==> src/rtl/multicycle_control_pkg.sv <==
// Shared encodings for the multicycle MIPS controller: states, opcodes,
// ALU and datapath mux select codes, and the bundled control word.
package multicycle_control_pkg;

  typedef enum logic [3:0] {
    S_IDLE   = 4'd0,
    S_FETCH  = 4'd1,
    S_DECODE = 4'd2,
    S_MEMADR = 4'd3,
    S_MEMRD  = 4'd4,
    S_MEMWB  = 4'd5,
    S_MEMWR  = 4'd6,
    S_EXEC   = 4'd7,
    S_RWB    = 4'd8,
    S_BRANCH = 4'd9,
    S_JUMP   = 4'd10,
    S_IEXEC  = 4'd11,
    S_IWB    = 4'd12,
    S_TRAP   = 4'd13
  } state_t;

  localparam logic [5:0] OP_R    = 6'b000000;
  localparam logic [5:0] OP_ADDI = 6'b001000;
  localparam logic [5:0] OP_LW   = 6'b100011;
  localparam logic [5:0] OP_SW   = 6'b101011;
  localparam logic [5:0] OP_BEQ  = 6'b000100;
  localparam logic [5:0] OP_BNE  = 6'b000101;
  localparam logic [5:0] OP_J    = 6'b000010;

  localparam logic [1:0] ALU_FUNCT = 2'b00;
  localparam logic [1:0] ALU_ADD   = 2'b01;
  localparam logic [1:0] ALU_SUB   = 2'b10;

  localparam logic [1:0] SRCB_RT      = 2'b00;
  localparam logic [1:0] SRCB_FOUR    = 2'b01;
  localparam logic [1:0] SRCB_IMM     = 2'b10;
  localparam logic [1:0] SRCB_IMM_SH2 = 2'b11;

  localparam logic [1:0] PCSRC_ALU    = 2'b00;
  localparam logic [1:0] PCSRC_ALUOUT = 2'b01;
  localparam logic [1:0] PCSRC_JUMP   = 2'b10;

  typedef struct packed {
    logic       pc_wr;
    logic       pc_wr_cond;
    logic       br_ne;
    logic [1:0] pc_src;
    logic       iord;
    logic       mem_rd;
    logic       mem_wr;
    logic       ir_wr;
    logic       reg_wr;
    logic       reg_dst;
    logic       mem_to_reg;
    logic       alu_src_a;
    logic [1:0] alu_src_b;
    logic [1:0] alu_op;
  } ctrl_t;

endpackage

==> src/rtl/multicycle_control_dec.sv <==
// Moore control decode from the current state; only the FETCH IR/PC write
// strobes depend on the (already USE_ACK-qualified) memory acknowledge.
module multicycle_control_dec
  import multicycle_control_pkg::*;
(
  input  state_t     state,
  input  logic       ack,
  input  logic [5:0] op,
  output ctrl_t      ctrl
);

  always_comb begin
    ctrl = '0;
    case (state)
      S_FETCH: begin
        ctrl.mem_rd    = 1'b1;
        ctrl.alu_src_b = SRCB_FOUR;
        ctrl.alu_op    = ALU_ADD;
        ctrl.pc_src    = PCSRC_ALU;
        ctrl.ir_wr     = ack;
        ctrl.pc_wr     = ack;
      end
      S_DECODE: begin
        ctrl.alu_src_b = SRCB_IMM_SH2;
        ctrl.alu_op    = ALU_ADD;
      end
      S_MEMADR, S_IEXEC: begin
        ctrl.alu_src_a = 1'b1;
        ctrl.alu_src_b = SRCB_IMM;
        ctrl.alu_op    = ALU_ADD;
      end
      S_MEMRD: begin
        ctrl.mem_rd = 1'b1;
        ctrl.iord   = 1'b1;
      end
      S_MEMWB: begin
        ctrl.reg_wr     = 1'b1;
        ctrl.mem_to_reg = 1'b1;
      end
      S_MEMWR: begin
        ctrl.mem_wr = 1'b1;
        ctrl.iord   = 1'b1;
      end
      S_EXEC: begin
        ctrl.alu_src_a = 1'b1;
        ctrl.alu_src_b = SRCB_RT;
        ctrl.alu_op    = ALU_FUNCT;
      end
      S_RWB: begin
        ctrl.reg_wr  = 1'b1;
        ctrl.reg_dst = 1'b1;
      end
      S_IWB: ctrl.reg_wr = 1'b1;
      S_BRANCH: begin
        ctrl.alu_src_a  = 1'b1;
        ctrl.alu_src_b  = SRCB_RT;
        ctrl.alu_op     = ALU_SUB;
        ctrl.pc_wr_cond = 1'b1;
        ctrl.pc_src     = PCSRC_ALUOUT;
        ctrl.br_ne      = (op == OP_BNE);
      end
      S_JUMP: begin
        ctrl.pc_wr  = 1'b1;
        ctrl.pc_src = PCSRC_JUMP;
      end
      default: ;
    endcase
  end

endmodule

==> src/rtl/multicycle_control.sv <==
// Multicycle MIPS controller: state register, next-state sequencing and the
// sticky illegal-opcode flag; datapath controls come from the decode block.
//
// state  | meaning
// IDLE   | waiting for start
// FETCH  | read instruction, PC += 4 on ack
// DECODE | register read, branch target into ALUOut
// MEMADR | lw/sw effective address
// MEMRD  | data read, hold until ack
// MEMWB  | MDR -> rt
// MEMWR  | data write, hold until ack
// EXEC   | R-type ALU operation
// RWB    | ALUOut -> rd
// BRANCH | compare, conditional PC write
// JUMP   | PC <- jump target
// IEXEC  | addi ALU operation
// IWB    | ALUOut -> rt
// TRAP   | illegal opcode, left only by reset
module multicycle_control
  import multicycle_control_pkg::*;
#(
  parameter bit USE_ACK = 1'b1,
  parameter bit BNE_EN  = 1'b1,
  parameter bit TRAP_EN = 1'b1
) (
  input  logic       clk_i,
  input  logic       rst_i,
  input  logic       start_i,
  input  logic [5:0] Op_i,
  input  logic       mem_ack_i,
  output logic       pc_wr_o,
  output logic       pc_wr_cond_o,
  output logic       br_ne_o,
  output logic [1:0] pc_src_o,
  output logic       iord_o,
  output logic       mem_rd_o,
  output logic       mem_wr_o,
  output logic       ir_wr_o,
  output logic       reg_wr_o,
  output logic       reg_dst_o,
  output logic       mem_to_reg_o,
  output logic       alu_src_a_o,
  output logic [1:0] alu_src_b_o,
  output logic [1:0] alu_op_o,
  output logic       illegal_o,
  output logic [3:0] state_o
);

  state_t state, state_nxt, bad_nxt;
  logic   ack, illegal;
  ctrl_t  ctrl;

  assign ack     = USE_ACK ? mem_ack_i : 1'b1;
  assign bad_nxt = TRAP_EN ? S_TRAP : S_FETCH;

  always_comb begin
    state_nxt = state;
    case (state)
      S_IDLE:   if (start_i) state_nxt = S_FETCH;
      S_FETCH:  if (ack) state_nxt = S_DECODE;
      S_DECODE: begin
        case (Op_i)
          OP_R:         state_nxt = S_EXEC;
          OP_ADDI:      state_nxt = S_IEXEC;
          OP_LW, OP_SW: state_nxt = S_MEMADR;
          OP_BEQ:       state_nxt = S_BRANCH;
          OP_BNE:       state_nxt = BNE_EN ? S_BRANCH : bad_nxt;
          OP_J:         state_nxt = S_JUMP;
          default:      state_nxt = bad_nxt;
        endcase
      end
      S_MEMADR: state_nxt = (Op_i == OP_SW) ? S_MEMWR : S_MEMRD;
      S_MEMRD:  if (ack) state_nxt = S_MEMWB;
      S_MEMWR:  if (ack) state_nxt = S_FETCH;
      S_EXEC:   state_nxt = S_RWB;
      S_IEXEC:  state_nxt = S_IWB;
      S_MEMWB, S_RWB, S_IWB, S_BRANCH, S_JUMP: state_nxt = S_FETCH;
      S_TRAP:   state_nxt = S_TRAP;
      default:  state_nxt = S_IDLE;
    endcase
  end

  // illegal rises together with the entry into TRAP
  always_ff @(posedge clk_i or posedge rst_i) begin
    if (rst_i) begin
      state   <= S_IDLE;
      illegal <= 1'b0;
    end else begin
      state <= state_nxt;
      if (state_nxt == S_TRAP) illegal <= 1'b1;
    end
  end

  multicycle_control_dec u_dec (
    .state (state),
    .ack   (ack),
    .op    (Op_i),
    .ctrl  (ctrl)
  );

  assign pc_wr_o      = ctrl.pc_wr;
  assign pc_wr_cond_o = ctrl.pc_wr_cond;
  assign br_ne_o      = ctrl.br_ne;
  assign pc_src_o     = ctrl.pc_src;
  assign iord_o       = ctrl.iord;
  assign mem_rd_o     = ctrl.mem_rd;
  assign mem_wr_o     = ctrl.mem_wr;
  assign ir_wr_o      = ctrl.ir_wr;
  assign reg_wr_o     = ctrl.reg_wr;
  assign reg_dst_o    = ctrl.reg_dst;
  assign mem_to_reg_o = ctrl.mem_to_reg;
  assign alu_src_a_o  = ctrl.alu_src_a;
  assign alu_src_b_o  = ctrl.alu_src_b;
  assign alu_op_o     = ctrl.alu_op;
  assign illegal_o    = illegal;
  assign state_o      = state;

endmodule

==> config.mk <==
export PLATFORM = ihp-sg13g2
export DESIGN_NAME = multicycle_control
export DESIGN_NICKNAME = d
export VERILOG_FILES = /design/src/rtl/multicycle_control_pkg.sv /design/src/rtl/multicycle_control_dec.sv /design/src/rtl/multicycle_control.sv
export SDC_FILE = /design/constraint.sdc
export NUM_CORES = 1
export LEC_CHECK = 0
export BUFFER_PORTS_ARGS = -buffer_cell sg13g2_buf_2
export CORE_AREA = 18 18 81 84
export DETAILED_ROUTE_END_ITERATION = 10
export DIE_AREA = 0 0 99 102
export GPL_TIMING_DRIVEN = 0
export SETUP_SLACK_MARGIN = 0.1
export SYNTH_ARGS = -nofsm -noshare
export SYNTH_HDL_FRONTEND = slang
export SYNTH_SLANG_ARGS = --single-unit
==> constraint.sdc <==
create_clock -name clk_i -period 0.9 [get_ports clk_i]
set_input_delay 0.135 -clock clk_i [delete_from_list [all_inputs] [get_ports clk_i]]
set_output_delay 0.135 -clock clk_i [all_outputs]
set_load 0.01 [all_outputs]
=== After elaboration in Yosys (flattened, before gate mapping) ===
Index checks and enable logic that the tools add are counted.

* Flip-flop bits (word level): 5
* Latch bits: 0
* Memory bits (writable): 0
* Memory bits (read-only): 0
* Input bits: 10
* Logic and storage cells: 51
* Memories kept: 0

* Add/subtract/negate cells: 0
* Multipliers: 0
* Div/mod/pow operators: 0
* Magnitude comparators: 0
* Equality and inequality tests: 20
* Shift operators: 0
* Mux-type cells: 19
* Bitwise logic cells: 0
* Reduce and logical (&&, ||, !) cells: 10

{| class="wikitable"
|+ Operators by type and width
! operator !! number
|-
| case mux 4 bit (10 select lines) || 1
|-
| == test 4 bit (second input constant) || 7
|-
| case mux 4 bit (5 select lines) || 1
|-
| == test 4 x 3 -> 1 bit (second input constant) || 4
|-
| two-way mux 4 bit || 4
|-
| case mux 4 bit (4 select lines) || 1
|-
| == test 6 x 3 -> 1 bit (second input constant) || 2
|-
| == test 6 bit (second input constant) || 2
|-
| OR reduction 2 bit || 5
|-
| == test 4 x 2 -> 1 bit (second input constant) || 2
|-
| two-way mux 1 bit || 8
|-
| == test 6 x 2 -> 1 bit (second input constant) || 1
|-
| == test 6 x 4 -> 1 bit (second input constant) || 1
|-
| logical NOT 6 bit || 1
|-
| OR reduction 5 bit || 1
|-
| == test 4 x 1 -> 1 bit (second input constant) || 1
|-
| logical NOT 4 bit || 1
|-
| two-way mux 2 bit || 2
|-
| case mux 2 bit (2 select lines) || 1
|-
| OR reduction 4 bit || 1
|-
| OR reduction 3 bit || 1
|-
| case mux 1 bit (2 select lines) || 1
|}

=== Longest topological paths before layout ===
Gate-level depths: netlist (run 1).

* Depth in word-level cells: 5
* Gate-level depth with buffers: 6
* Gate-level depth less buffers: 5

=== By module ===
From an unflattened synthesis (run 1), not the netlist that was laid out.

* Cells, all modules: 89
* Area, all modules: 1128.4 um^2

{| class="wikitable"
|+ By module, submodules not included
! module !! instances !! cells an instance !! area an instance (um^2) !! seq. area each (um^2)
|-
| multicycle_control || 1 || 57 || 801.8 || 244.9
|-
| multicycle_control_dec || 1 || 32 || 326.6 || 0.0
|}

=== Worst setup path before layout (run 1) ===
Ideal clock, no wire load.

* Path kind: register to register
* Start point: register state[2], in the netlist state_o[2]
* End point: register illegal, in the netlist illegal_o
* Library setup time: 0.119 ns
* Arrival: 0.760 ns
* Path slack: 0.021 ns
* Stages on the path, launching flop included: 7
* Path buffers: 1
* Clock period less this slack: 0.879 ns
* Cell sequence: dfrbpq_1 -> buf_8 -> nor2_1 -> a221oi_1 -> or2_1 -> a22oi_1 -> a21o_1

* Longest elaborated chain between the ends: 4

{| class="wikitable"
|+ Ends and longest elaborated chain
! item !! line !! source
|-
| start: declaration || multicycle_control.sv:49 || <nowiki>state_t state, state_nxt, bad_nxt;</nowiki>
|-
| start signal: assignment || multicycle_control.sv:89 || <nowiki>state <= state_nxt;</nowiki>
|-
| == test 4 bit / == test 4 x 3 -> 1 bit (equally long branches) || multicycle_control.sv:58 || <nowiki>case (state)</nowiki>
|-
| OR reduction 5 bit || multicycle_control.sv:58 ||
|-
| case mux 4 bit (10 select lines) (*) || multicycle_control.sv:58 ||
|-
| == test 4 bit (*) || multicycle_control.sv:90 || <nowiki>if (state_nxt == S_TRAP) illegal <= 1'b1;</nowiki>
|-
| end signal: assignment || multicycle_control.sv:87 || <nowiki>illegal <= 1'b0;</nowiki>
|-
| end signal: assignment || multicycle_control.sv:90 ||
|-
| end: declaration || multicycle_control.sv:50 || <nowiki>logic ack, illegal;</nowiki>
|}

Every way passes the cells marked *; elsewhere a longest branch is shown, timed or not.
A chain may end at the register's enable or synchronous reset.

=== Final worst setup path (run 1) ===
* Start point: register state[0], in the netlist state_o[0]
* End point: output reg_wr_o

* Longest elaborated chain between the ends: 3

{| class="wikitable"
|+ Ends and longest elaborated chain
! item !! line !! source
|-
| == test 4 bit / == test 4 x 3 -> 1 bit (equally long branches) || multicycle_control_dec.sv:14 || <nowiki>case (state)</nowiki>
|-
| OR reduction 3 bit (no source line) (*) || n/a ||
|-
| two-way mux 1 bit (*) || multicycle_control_dec.sv:14 ||
|-
| end: declaration || multicycle_control.sv:39 || <nowiki>output logic reg_wr_o,</nowiki>
|}

Marks and branches as above.

==> metrics.txt, run 1 <==
leakage component of the power 0.1437 uW; routing layer with the top usage in global route Metal2; power share of the sequential group 0.201; initial core utilization 0.2719; tapcells inserted 0; class of the worst hold path primary input to async pin; Util after Layout 0.4959; placed standard-cell area 1430 um^2; Seq cells post-synth 5; via count of the first global-routing pass 857; Port Buffers 31; sequential area share after synthesis 0.2247; total core area 4010 um^2; routability-driven placement congestion ratio 0.5032; clock net sink count 5; vertical extent of the die 102 um; net switching power 954.7 uW; post-synth design cell area 1090 um^2; setup ws final -0.1267 ns; type of the worst setup path flop to primary output; CP peak stage delay 0.23 ns; Crit. End Element primary output; number of setup violations in the final report 17; global-route wire length before repair 5.529 mm; Avg Cell Area, Syn 11.85 um^2; startpoint type of the worst setup path flop; Detail Placement HPWL 2.505 mm; detailed-route via count 909; total power per unit cell area 1273 nW/um^2; cell type with the highest occurrence count on the critical path sg13g2_buf_2; largest net degree at the start of global routing 9; unrepaired setup endpoints after global routing true; post-route ant nets 0; maximum clock insertion buffer count 2; required time of the worst setup path 0.76 ns; DIE WIDTH 99 um; clock transition at the registers of the reported paths 0.04 ns; Post-CTS Hold Fix Bufs 0; most common library cell in the layout ignoring fill and taps sg13g2_buf_2; TritonCTS clock tree built; latest clock arrival within the worst-skew pair 0.14 ns; main flop type after synthesis sg13g2_dfrbpq_1; violations in the final reports setup timing; Area growth, synth to finish 82.36%; antenna violations before repair 0; Inserted Clock Buffers 3; iteration-0 DRC count of the detailed router 78; Max stage delay cell, worst path sg13g2_dfrbpq_2; deepest level of the CTS H-tree 1; Final Cycle Share 1.141; logic gate share of total power 0.750; Detailed Routing Iterations Pass 1 4; nets in the synthesized netlist 102; relative slew slack 0.9466; GR Overflow Total 0; Clk network pwr share 0.048; critical-path cell list buf_1 -> nor2b_2 -> buf_2 -> a21oi_2 -> nor2_2 -> buf_2; most frequent cells in the layout sg13g2_buf_2 (40), sg13g2_buf_1 (23), sg13g2_nor2_2 (9); Unique masters post-synth 28; setup TNS -1.018 ns; finished layout cell area 1989 um^2; Final Slew Violations 0; Worst Skew 0.001226 ns; vias per cell 5.611; Internal 1577 uW; number of nets in the final layout 173; Metal3 layer usage reported by global route 0.06466; buffers and inverters on the worst path 3; pins over their fanout limit 0; ports placed on the boundary 32; signal arrival time at the worst endpoint 0.89 ns; switching share of total power 0.3770; routed length per instance 23.01 um; upper clock frequency limit 974.0 MHz; row cnt 17; number of cells produced by synthesis 92; root buffer selected by CTS sg13g2_buf_2; overall die area 10100 um^2; kind of cell adding the most delay to the critical path buffers and inverters; overall track demand over capacity in global routing 0.04871; post-route DRC violation count 0; Critical Path Fanout Max 6; measured slew at the worst slew-check pin 0.1340 ns; detailed-route wire length 3.728 mm; number of warnings printed during yosys synthesis 1; share of final-layout standard cells stronger than drive strength 1 0.5062; Final Hold Viols 0; peak supply drop 6.150 mV; global routing Metal4 resource utilization 0.002351; diode insertion count for antenna repair 0; # Max-Cap Violations 0; Global Route Metal2 Usage 0.1354; result of the run complete, but fails checks; final worst path period need 1.027 ns
final cells by class:
cell class,instances,area (um^2)
Buffer,6,108.9
Fill cell,250,2021
Clock buffer,3,27.22
Multi-Input combinational cell,75,829.2
Sequential cell,5,252.2
Inverter,6,32.66
Clock inverter,1,5.443
Timing Repair Buffer,66,733.0
power groups by stage:
stage          Sequential [uW]  Combinational, uW  Clock (uW)
6_report                   510               1900         122
5_1_grt                    518               2050         131
3_3_place_gp               535               1110           0
2_1_floorplan              532                717           0
3_5_place_dp               536               1160           0
4_1_cts                    513               1710         124
cells by family after synthesis:
group                  count (synthesis)  share of synthesized area
AO/OA/AOI/OAI                         17                     0.1563
XOR/XNOR                               2                    0.02663
buffers and inverters                 12                     0.1132
flip-flops                             5                     0.2247
AND/OR/NAND/NOR                       56                     0.4793
stage by stage:
stage	total power (uW)	setup slack [ns]	cells	hold WS [ns]
floorplan	1249	0.07044	92	0.2911
CTS	2348	-0.08835	155	0.2832
detailed placement	1691	-0.2279	127	0.2795
finish	2532	-0.1267	162	0.2828
global placement	1648	-0.05421	123	0.2737
global route	2703	-0.1648	162	0.2962
worst paths after layout:
check / startpoint / end / slack, ns / cells past startpoint
hold reg to reg: illegal_o$_DFFE_PP0P_ / illegal_o$_DFFE_PP0P_ / 0.29 / 1
hold / removal: rst_i / state_o[2]$_DFF_PP0_ / 0.28 / 2
max in group asynchronous: rst_i / state_o[1]$_DFF_PP0_ / 0.60 / 2
setup reg to reg: state_o[3]$_DFF_PP0_ / illegal_o$_DFFE_PP0P_ / -0.08 / 6
setup / recovery: state_o[0]$_DFF_PP0_ / reg_wr_o / -0.13 / 6
min in group clk_i: illegal_o$_DFFE_PP0P_ / illegal_o$_DFFE_PP0P_ / 0.29 / 1
timing repair:
| action | in CTS | in global routing |
|---|---|---|
| gates resized for setup | 31 | 14 |
| cloned | 0 | 0 |
| pin swaps | 18 | 13 |
| setup buffers | 24 | 7 |
| endpoints found under the setup margin | 22 | 22 |
worst reg2reg max path, stage by stage, from the launching register on:
cell and delay [ns]:
sg13g2_dfrbpq_2 0.21, sg13g2_buf_8 0.09, sg13g2_or2_1 0.14, sg13g2_nor2_2 0.11
sg13g2_a22oi_1 0.12, sg13g2_a22oi_1 0.10, sg13g2_a21o_1 0.12
sequential cells by signal (all words and copies together) (netlist names):
name and count:
illegal_o 1, state_o 4
per-layer routing:
metal   wire [um]  up-vias
Metal1          -      452
Metal2       2020      417
Metal3       1474       40
Metal4        233        0
Metal5          0        -
cell usage after synthesis (2+ instances only):
cell             instances  area, um^2
sg13g2_nand2b_2          2       29.03
sg13g2_inv_1             6       32.66
sg13g2_a22oi_1           4       43.39
sg13g2_nand3_1           3       27.22
sg13g2_nor3_1            7       63.50
sg13g2_buf_8             2       47.17
sg13g2_and2_1            3       27.22
sg13g2_nor2_1           15       108.9
sg13g2_or2_1             4       36.29
sg13g2_buf_1             2       14.52
sg13g2_dfrbpq_1          5       244.9
sg13g2_a21oi_1           5       45.36
sg13g2_buf_4             2       29.03
sg13g2_nand2b_1          7       63.50
sg13g2_o21ai_1           6       54.43
sg13g2_nor2b_1           3       27.22
sg13g2_nand2_1           3       21.77
sg13g2_nand3b_1          3       38.10
(Power assumes the default switching activity.)
==> inputs of run 2 (changes only) <==
SETUP_SLACK_MARGIN = 0.05   (was 0.1)
==> metrics.txt, run 2 (same netlist as run 1, synthesis figures left out) <==
row cnt 17 (unchanged); class of the worst hold path primary input to async pin (unchanged); post-route DRC violation count 0 (unchanged); Area growth, synth to finish 71.38% (was 82.36%); most common library cell in the layout ignoring fill and taps sg13g2_buf_2 (unchanged); required time of the worst setup path 0.76 ns (about the same); number of setup violations in the final report 18 (was 17); Detailed Routing Iterations Pass 1 4 (unchanged); number of nets in the final layout 169 (was 173); routability-driven placement congestion ratio 0.4885 (was 0.5032); share of final-layout standard cells stronger than drive strength 1 0.4557 (was 0.5062); largest net degree at the start of global routing 9 (unchanged); setup ws final -0.09772 ns (was -0.1267 ns); overall track demand over capacity in global routing 0.04568 (was 0.04871); # Max-Cap Violations 0 (unchanged); root buffer selected by CTS sg13g2_buf_2 (unchanged); startpoint type of the worst setup path flop (unchanged); uppermost layer routed Metal4 (unchanged); via count of the first global-routing pass 806 (was 857); result of the run complete, but fails checks (unchanged); Util after Layout 0.4661 (was 0.4959); most frequent cells in the layout sg13g2_buf_2 (40), sg13g2_buf_1 (21), sg13g2_nor2_1 (10) (was sg13g2_buf_2 (40), sg13g2_buf_1 (23), sg13g2_nor2_2 (9)); Final Slew Violations 0 (unchanged); Reg2Reg Depth 8 (was 6); antenna violations before repair 0 (unchanged); detailed-route via count 807 (was 909); Inserted Clock Buffers 3 (unchanged); leakage component of the power 0.1451 uW (was 0.1437 uW); initial core utilization 0.2719 (unchanged); Final Hold Viols 0 (unchanged); finished layout cell area 1869 um^2 (was 1989 um^2); total core area 4010 um^2 (unchanged); TritonCTS clock tree built (unchanged); clock net sink count 5 (unchanged); relative slew slack 0.9435 (was 0.9466); Port Buffers 31 (unchanged); global-route wire length before repair 5.184 mm (was 5.529 mm); detailed-route wire length 3.326 mm (was 3.728 mm); number of flip-flops under the largest register name 4 (unchanged); Metal4 routed wirelength 60 um (was 233 um); vertical extent of the die 102 um (unchanged); signal arrival time at the worst endpoint 0.86 ns (was 0.89 ns); worst reg2reg path endpoint illegal_o$_DFFE_PP0P_ (unchanged); Worst Skew 0.0001759 ns (was 0.001226 ns); Post-CTS Hold Fix Bufs 0 (unchanged); routed length per instance 21.05 um (was 23.01 um); Detail Placement HPWL 2.420 mm (was 2.505 mm); startpoint of the most critical register-to-register path state_o[3]$_DFF_PP0_ (unchanged); pins over their fanout limit 0 (unchanged); Critical Path Fanout Max 5 (was 6); type of the worst setup path flop to primary output (unchanged); DIE WIDTH 99 um (unchanged); overall die area 10100 um^2 (unchanged); ports placed on the boundary 32 (unchanged); final worst path period need 0.9977 ns (was 1.027 ns); upper clock frequency limit 1002 MHz (was 974.0 MHz); setup slack on the worst flop-to-flop path -0.08 ns (about the same); measured slew at the worst slew-check pin 0.1416 ns (was 0.1340 ns); diode insertion count for antenna repair 0 (unchanged); Final Cycle Share 1.109 (was 1.141); total routed wire length on the Metal2 layer 2.051 mm (was 2.020 mm); placed standard-cell area 1415 um^2 (was 1430 um^2); iteration-0 DRC count of the detailed router 68 (was 78); maximum clock insertion buffer count 2 (unchanged); tapcells inserted 0 (unchanged); clock transition at the registers of the reported paths 0.04 ns (about the same); Metal3 Wirelength 1.215 mm (was 1.474 mm); GR Overflow Total 0 (unchanged); violations in the final reports setup timing (unchanged); unrepaired setup endpoints after global routing true (unchanged); latest clock arrival within the worst-skew pair 0.14 ns (about the same); deepest level of the CTS H-tree 1 (unchanged); Crit. End Element primary output (unchanged); total power per unit cell area 1256 nW/um^2 (was 1273 nW/um^2); post-route ant nets 0 (unchanged); peak supply drop 9.621 mV (was 6.150 mV); vias per cell 5.108 (was 5.611)
-- run 2: changes by cell type in the layout (fill, tap and decap cells not counted), moves of 2 or more --
cell | previous run | this run
sg13g2_nor2_1 | 7 | 10
sg13g2_nor3_1 | 3 | 5
sg13g2_buf_8 | 8 | 4
sg13g2_nor3_2 | 4 | 2
sg13g2_buf_4 | 1 | 3
sg13g2_nor2_2 | 9 | 6
sg13g2_buf_1 | 23 | 21
-- run 2: area by class of cell --
type	instances	area, um^2
clock inverter	1	5.443
timing repair buffer	62	662.3
buffer	6	99.79
sequential	5	252.2
multi-input combinational	75	789.3
fill	267	2141
clock buffer	3	27.22
inverter	6	32.66
-- run 2: power breakdown --
part | internal, uW | switching (uW) | total (uW)
registers | 446 | 73.6 | 519
clock network | 68.6 | 54.2 | 123
logic | 968 | 736 | 1700
-- run 2: worst max-delay path: stages, from the launching register on --
cell	delay, ns
sg13g2_dfrbpq_2	0.20
sg13g2_buf_8	0.08
sg13g2_buf_16	0.06
sg13g2_nand2b_2	0.08
sg13g2_buf_2	0.10
sg13g2_nor2_2	0.05
sg13g2_or2_1	0.08
sg13g2_buf_2	0.08
-- run 2: timing repair --
| item | CTS | global route |
|---|---|---|
| setup buffers | 37 | 8 |
| pin swaps | 13 | 9 |
| cloned | 0 | 0 |
| endpoints found under the hold margin | 0 | 0 |
| setup endpoints to repair | 22 | 22 |
| gates resized for setup | 26 | 9 |
-- run 2: per-layer routing --
metal,up-vias,GRT usage
Metal1,448,-
Metal2,348,0.1373
Metal3,11,0.05425
Metal4,0,0
Metal5,-,0
-- run 2: worst max path at each step --
stage	cells past startpoint	start	slack (ns)	to
2_1_floorplan	4	state_o[1]$_DFF_PP0_	0.06	pc_wr_o
3_3_place_gp	6	Op_i[5]	-0.05	illegal_o$_DFFE_PP0P_
3_5_place_dp	7	state_o[2]$_DFF_PP0_	-0.21	illegal_o$_DFFE_PP0P_
4_1_cts	8	state_o[3]$_DFF_PP0_	-0.1	illegal_o$_DFFE_PP0P_
5_1_grt	6	state_o[3]$_DFF_PP0_	-0.17	br_ne_o
6_report	7	state_o[3]$_DFF_PP0_	-0.1	pc_wr_o
-- run 2: through the flow --
stage | setup slack (ns) | cells | total power (uW) | hold slack (ns) | setup TNS (ns)
2_1_floorplan | 0.05839 | 92 | 1222 | 0.2911 | 0
3_3_place_gp | -0.05381 | 123 | 1615 | 0.2735 | -0.05381
3_5_place_dp | -0.2137 | 127 | 1659 | 0.2823 | -1.195
4_1_cts | -0.09656 | 151 | 2230 | 0.2891 | -0.8519
5_1_grt | -0.1690 | 158 | 2519 | 0.2939 | -2.128
6_report | -0.09772 | 158 | 2347 | 0.2881 | -0.7895
==> inputs of run 3 (changes only) <==
SETUP_SLACK_MARGIN = unset   (was 0.05)
==> metrics.txt, run 3 (same netlist as run 1, synthesis figures left out) <==
post-route DRC violation count 0 (unchanged); Reg2Reg Depth 6 (was 8); placed standard-cell area 1401 um^2 (was 1415 um^2); class of the worst hold path primary input to flop (was primary input to async pin); logic gate share of total power 0.749 (was 0.726); total power per unit cell area 1314 nW/um^2 (was 1256 nW/um^2); net switching power 911.4 uW (was 864.1 uW); Inserted Clock Buffers 3 (unchanged); antenna violations before repair 0 (unchanged); crit path capture illegal_o$_DFFE_PP0P_ (was pc_wr_o); Critical Path Source state_o[0]$_DFF_PP0_ (was state_o[3]$_DFF_PP0_); upper clock frequency limit 991.3 MHz (was 1002 MHz); pins over their fanout limit 0 (unchanged); relative slew slack 0.9409 (was 0.9435); unrepaired setup endpoints after global routing true (unchanged); most frequent cells in the layout sg13g2_buf_2 (38), sg13g2_buf_1 (18), sg13g2_nor2_1 (9) (was sg13g2_buf_2 (40), sg13g2_buf_1 (21), sg13g2_nor2_1 (10)); post-route ant nets 0 (unchanged); maximum clock insertion buffer count 2 (unchanged); CP peak stage delay 0.24 ns (was 0.20 ns); Worst Skew 0.005942 ns (was 0.0001759 ns); Port Buffers 31 (unchanged); Final Cycle Share 1.121 (was 1.109); DIE WIDTH 99 um (unchanged); power share of the sequential group 0.202 (was 0.221); violations in the final reports setup timing (unchanged); result of the run complete, but fails checks (unchanged); leakage component of the power 0.1466 uW (was 0.1451 uW); measured slew at the worst slew-check pin 0.1482 ns (was 0.1416 ns); worst reg2reg path endpoint illegal_o$_DFFE_PP0P_ (unchanged); finished layout cell area 1940 um^2 (was 1869 um^2); share of final-layout standard cells stronger than drive strength 1 0.4904 (was 0.4557); number of flip-flops under the largest register name 4 (unchanged); setup slack on the worst flop-to-flop path -0.11 ns (was -0.08 ns); Area growth, synth to finish 77.87% (was 71.38%); Clk network pwr share 0.049 (was 0.052); detailed-route wire length 3.348 mm (was 3.326 mm); # Max-Cap Violations 0 (unchanged); buffers and inverters on the worst path 1 (was 4); diode insertion count for antenna repair 0 (unchanged); total core area 4010 um^2 (unchanged); row cnt 17 (unchanged); startpoint type of the worst setup path flop (unchanged); switching share of total power 0.3577 (was 0.3682); number of setup violations in the final report 18 (unchanged); vias per cell 5.248 (was 5.108); overall track demand over capacity in global routing 0.04474 (was 0.04568); hold depth 4; clock net sink count 5 (unchanged); fill cell instance count of the final layout 246 (was 267); Crit. End Element flop (was primary output); most common library cell in the layout ignoring fill and taps sg13g2_buf_2 (unchanged); final worst path period need 1.009 ns (was 0.9977 ns); type of the worst setup path flop to flop (was flop to primary output); tapcells inserted 0 (unchanged); GR Overflow Total 0 (unchanged); Max stage delay cell, worst path sg13g2_dfrbpq_2 (unchanged); Detailed Routing Iterations Pass 1 4 (unchanged); Util after Layout 0.4837 (was 0.4661); signal arrival time at the worst endpoint 1.03 ns (was 0.86 ns); initial core utilization 0.2719 (unchanged); number of cells on the critical path 6 (was 7); Critical Path Fanout Max 6 (was 5); latest clock arrival within the worst-skew pair 0.14 ns (about the same); required time of the worst setup path 0.92 ns (was 0.76 ns); TritonCTS clock tree built (unchanged); routability-driven placement congestion ratio 0.4753 (was 0.4885); vertical extent of the die 102 um (unchanged); Final Slew Violations 0 (unchanged); setup ws final -0.1088 ns (was -0.09772 ns); routed length per instance 21.32 um (was 21.05 um); number of nets in the final layout 168 (was 169); root buffer selected by CTS sg13g2_buf_2 (unchanged); Detail Placement HPWL 2.400 mm (was 2.420 mm); via count of the first global-routing pass 832 (was 806); largest net degree at the start of global routing 9 (unchanged); startpoint of the most critical register-to-register path state_o[0]$_DFF_PP0_ (was state_o[3]$_DFF_PP0_); detailed-route via count 824 (was 807); global-route wire length before repair 5.140 mm (was 5.184 mm); clock transition at the registers of the reported paths 0.04 ns (about the same); peak supply drop 5.466 mV (was 9.621 mV); deepest level of the CTS H-tree 1 (unchanged); Final Hold Viols 0 (unchanged); overall die area 10100 um^2 (unchanged); critical-path cell list buf_8 -> nor2b_2 -> nor3_1 -> o21ai_1 -> nand3_1 -> a21o_1 (was buf_8 -> buf_16 -> nand2b_2 -> buf_2 -> nor2_2 -> or2_1 -> buf_2); ports placed on the boundary 32 (unchanged); iteration-0 DRC count of the detailed router 80 (was 68); Internal 1636 uW (was 1482 uW); kind of cell adding the most delay to the critical path simple AND/OR/NAND/NOR gates (was buffers and inverters)
-- run 3: cell types whose count changed in the layout (fill, tap and decap cells not counted), sizes merged --
| cell | delta |
|---|---|
| buf | -1 |
-- run 3: area by class of cell --
type	count	area (um^2)	area share
Multi-Input combinational cell	75	805.6	0.4153
Inverter	6	32.66	0.01684
Timing Repair Buffer	61	716.7	0.3695
Buffer	6	99.79	0.05145
Clock buffer	3	27.22	0.01403
Sequential cell	5	252.2	0.1300
Clock inverter	1	5.443	0.002806
-- run 3: per-layer routing --
layer	global-route usage	vias up	routed length (um)
Metal1	-	444	-
Metal2	0.1321	358	2107
Metal3	0.05500	22	1141
Metal4	0	0	99
Metal5	0	-	0
-- run 3: through the flow --
step	setup TNS, ns	cells	total power, uW	setup slack [ns]	hold WS (ns)
after floorplan	0	92	1186	0.02146	0.2911
after global placement	-0.09015	123	1578	-0.06676	0.2741
after detailed placement	-2.030	127	1617	-0.2776	0.2798
after CTS	-0.7244	150	2214	-0.08502	0.2763
after global routing	-2.247	157	2718	-0.1620	0.3041
final	-0.8778	157	2548	-0.1088	0.2745
-- run 3: worst min-delay path by stage --
stage	end	slack (ns)	start
after floorplan	illegal_o$_DFFE_PP0P_	0.29	illegal_o$_DFFE_PP0P_
after global placement	illegal_o$_DFFE_PP0P_	0.27	illegal_o$_DFFE_PP0P_
after detailed placement	illegal_o$_DFFE_PP0P_	0.28	illegal_o$_DFFE_PP0P_
after CTS	state_o[1]$_DFF_PP0_	0.28	Op_i[3]
after global routing	illegal_o$_DFFE_PP0P_	0.30	illegal_o$_DFFE_PP0P_
final	state_o[1]$_DFF_PP0_	0.27	Op_i[3]
-- run 3: repair_timing --
| item | CTS | global route |
|---|---|---|
| setup buffers | 20 | 7 |
| hold endpoints to repair | 0 | 0 |
| resized for setup | 30 | 18 |
| hold buffers | 0 | 0 |
| pin swaps | 10 | 11 |
| cloned | 0 | 0 |
| setup endpoints to repair | 21 | 22 |
-- run 3: worst register-to-register path: stages (launching register included) --
cell,delay (ns)
sg13g2_dfrbpq_2,0.24
sg13g2_buf_8,0.10
sg13g2_nor2b_2,0.16
sg13g2_nor3_1,0.07
sg13g2_o21ai_1,0.09
sg13g2_nand3_1,0.11
sg13g2_a21o_1,0.13
-- run 3: power by group through the flow --
| stage | Combinational [uW] | Sequential (uW) | Clock (uW) |
|---|---|---|---|
| after floorplan | 674 | 512 | 0 |
| after global placement | 1070 | 510 | 0 |
| after detailed placement | 1110 | 511 | 0 |
| after CTS | 1590 | 502 | 126 |
| after global routing | 2050 | 521 | 142 |
| final | 1910 | 515 | 126 |
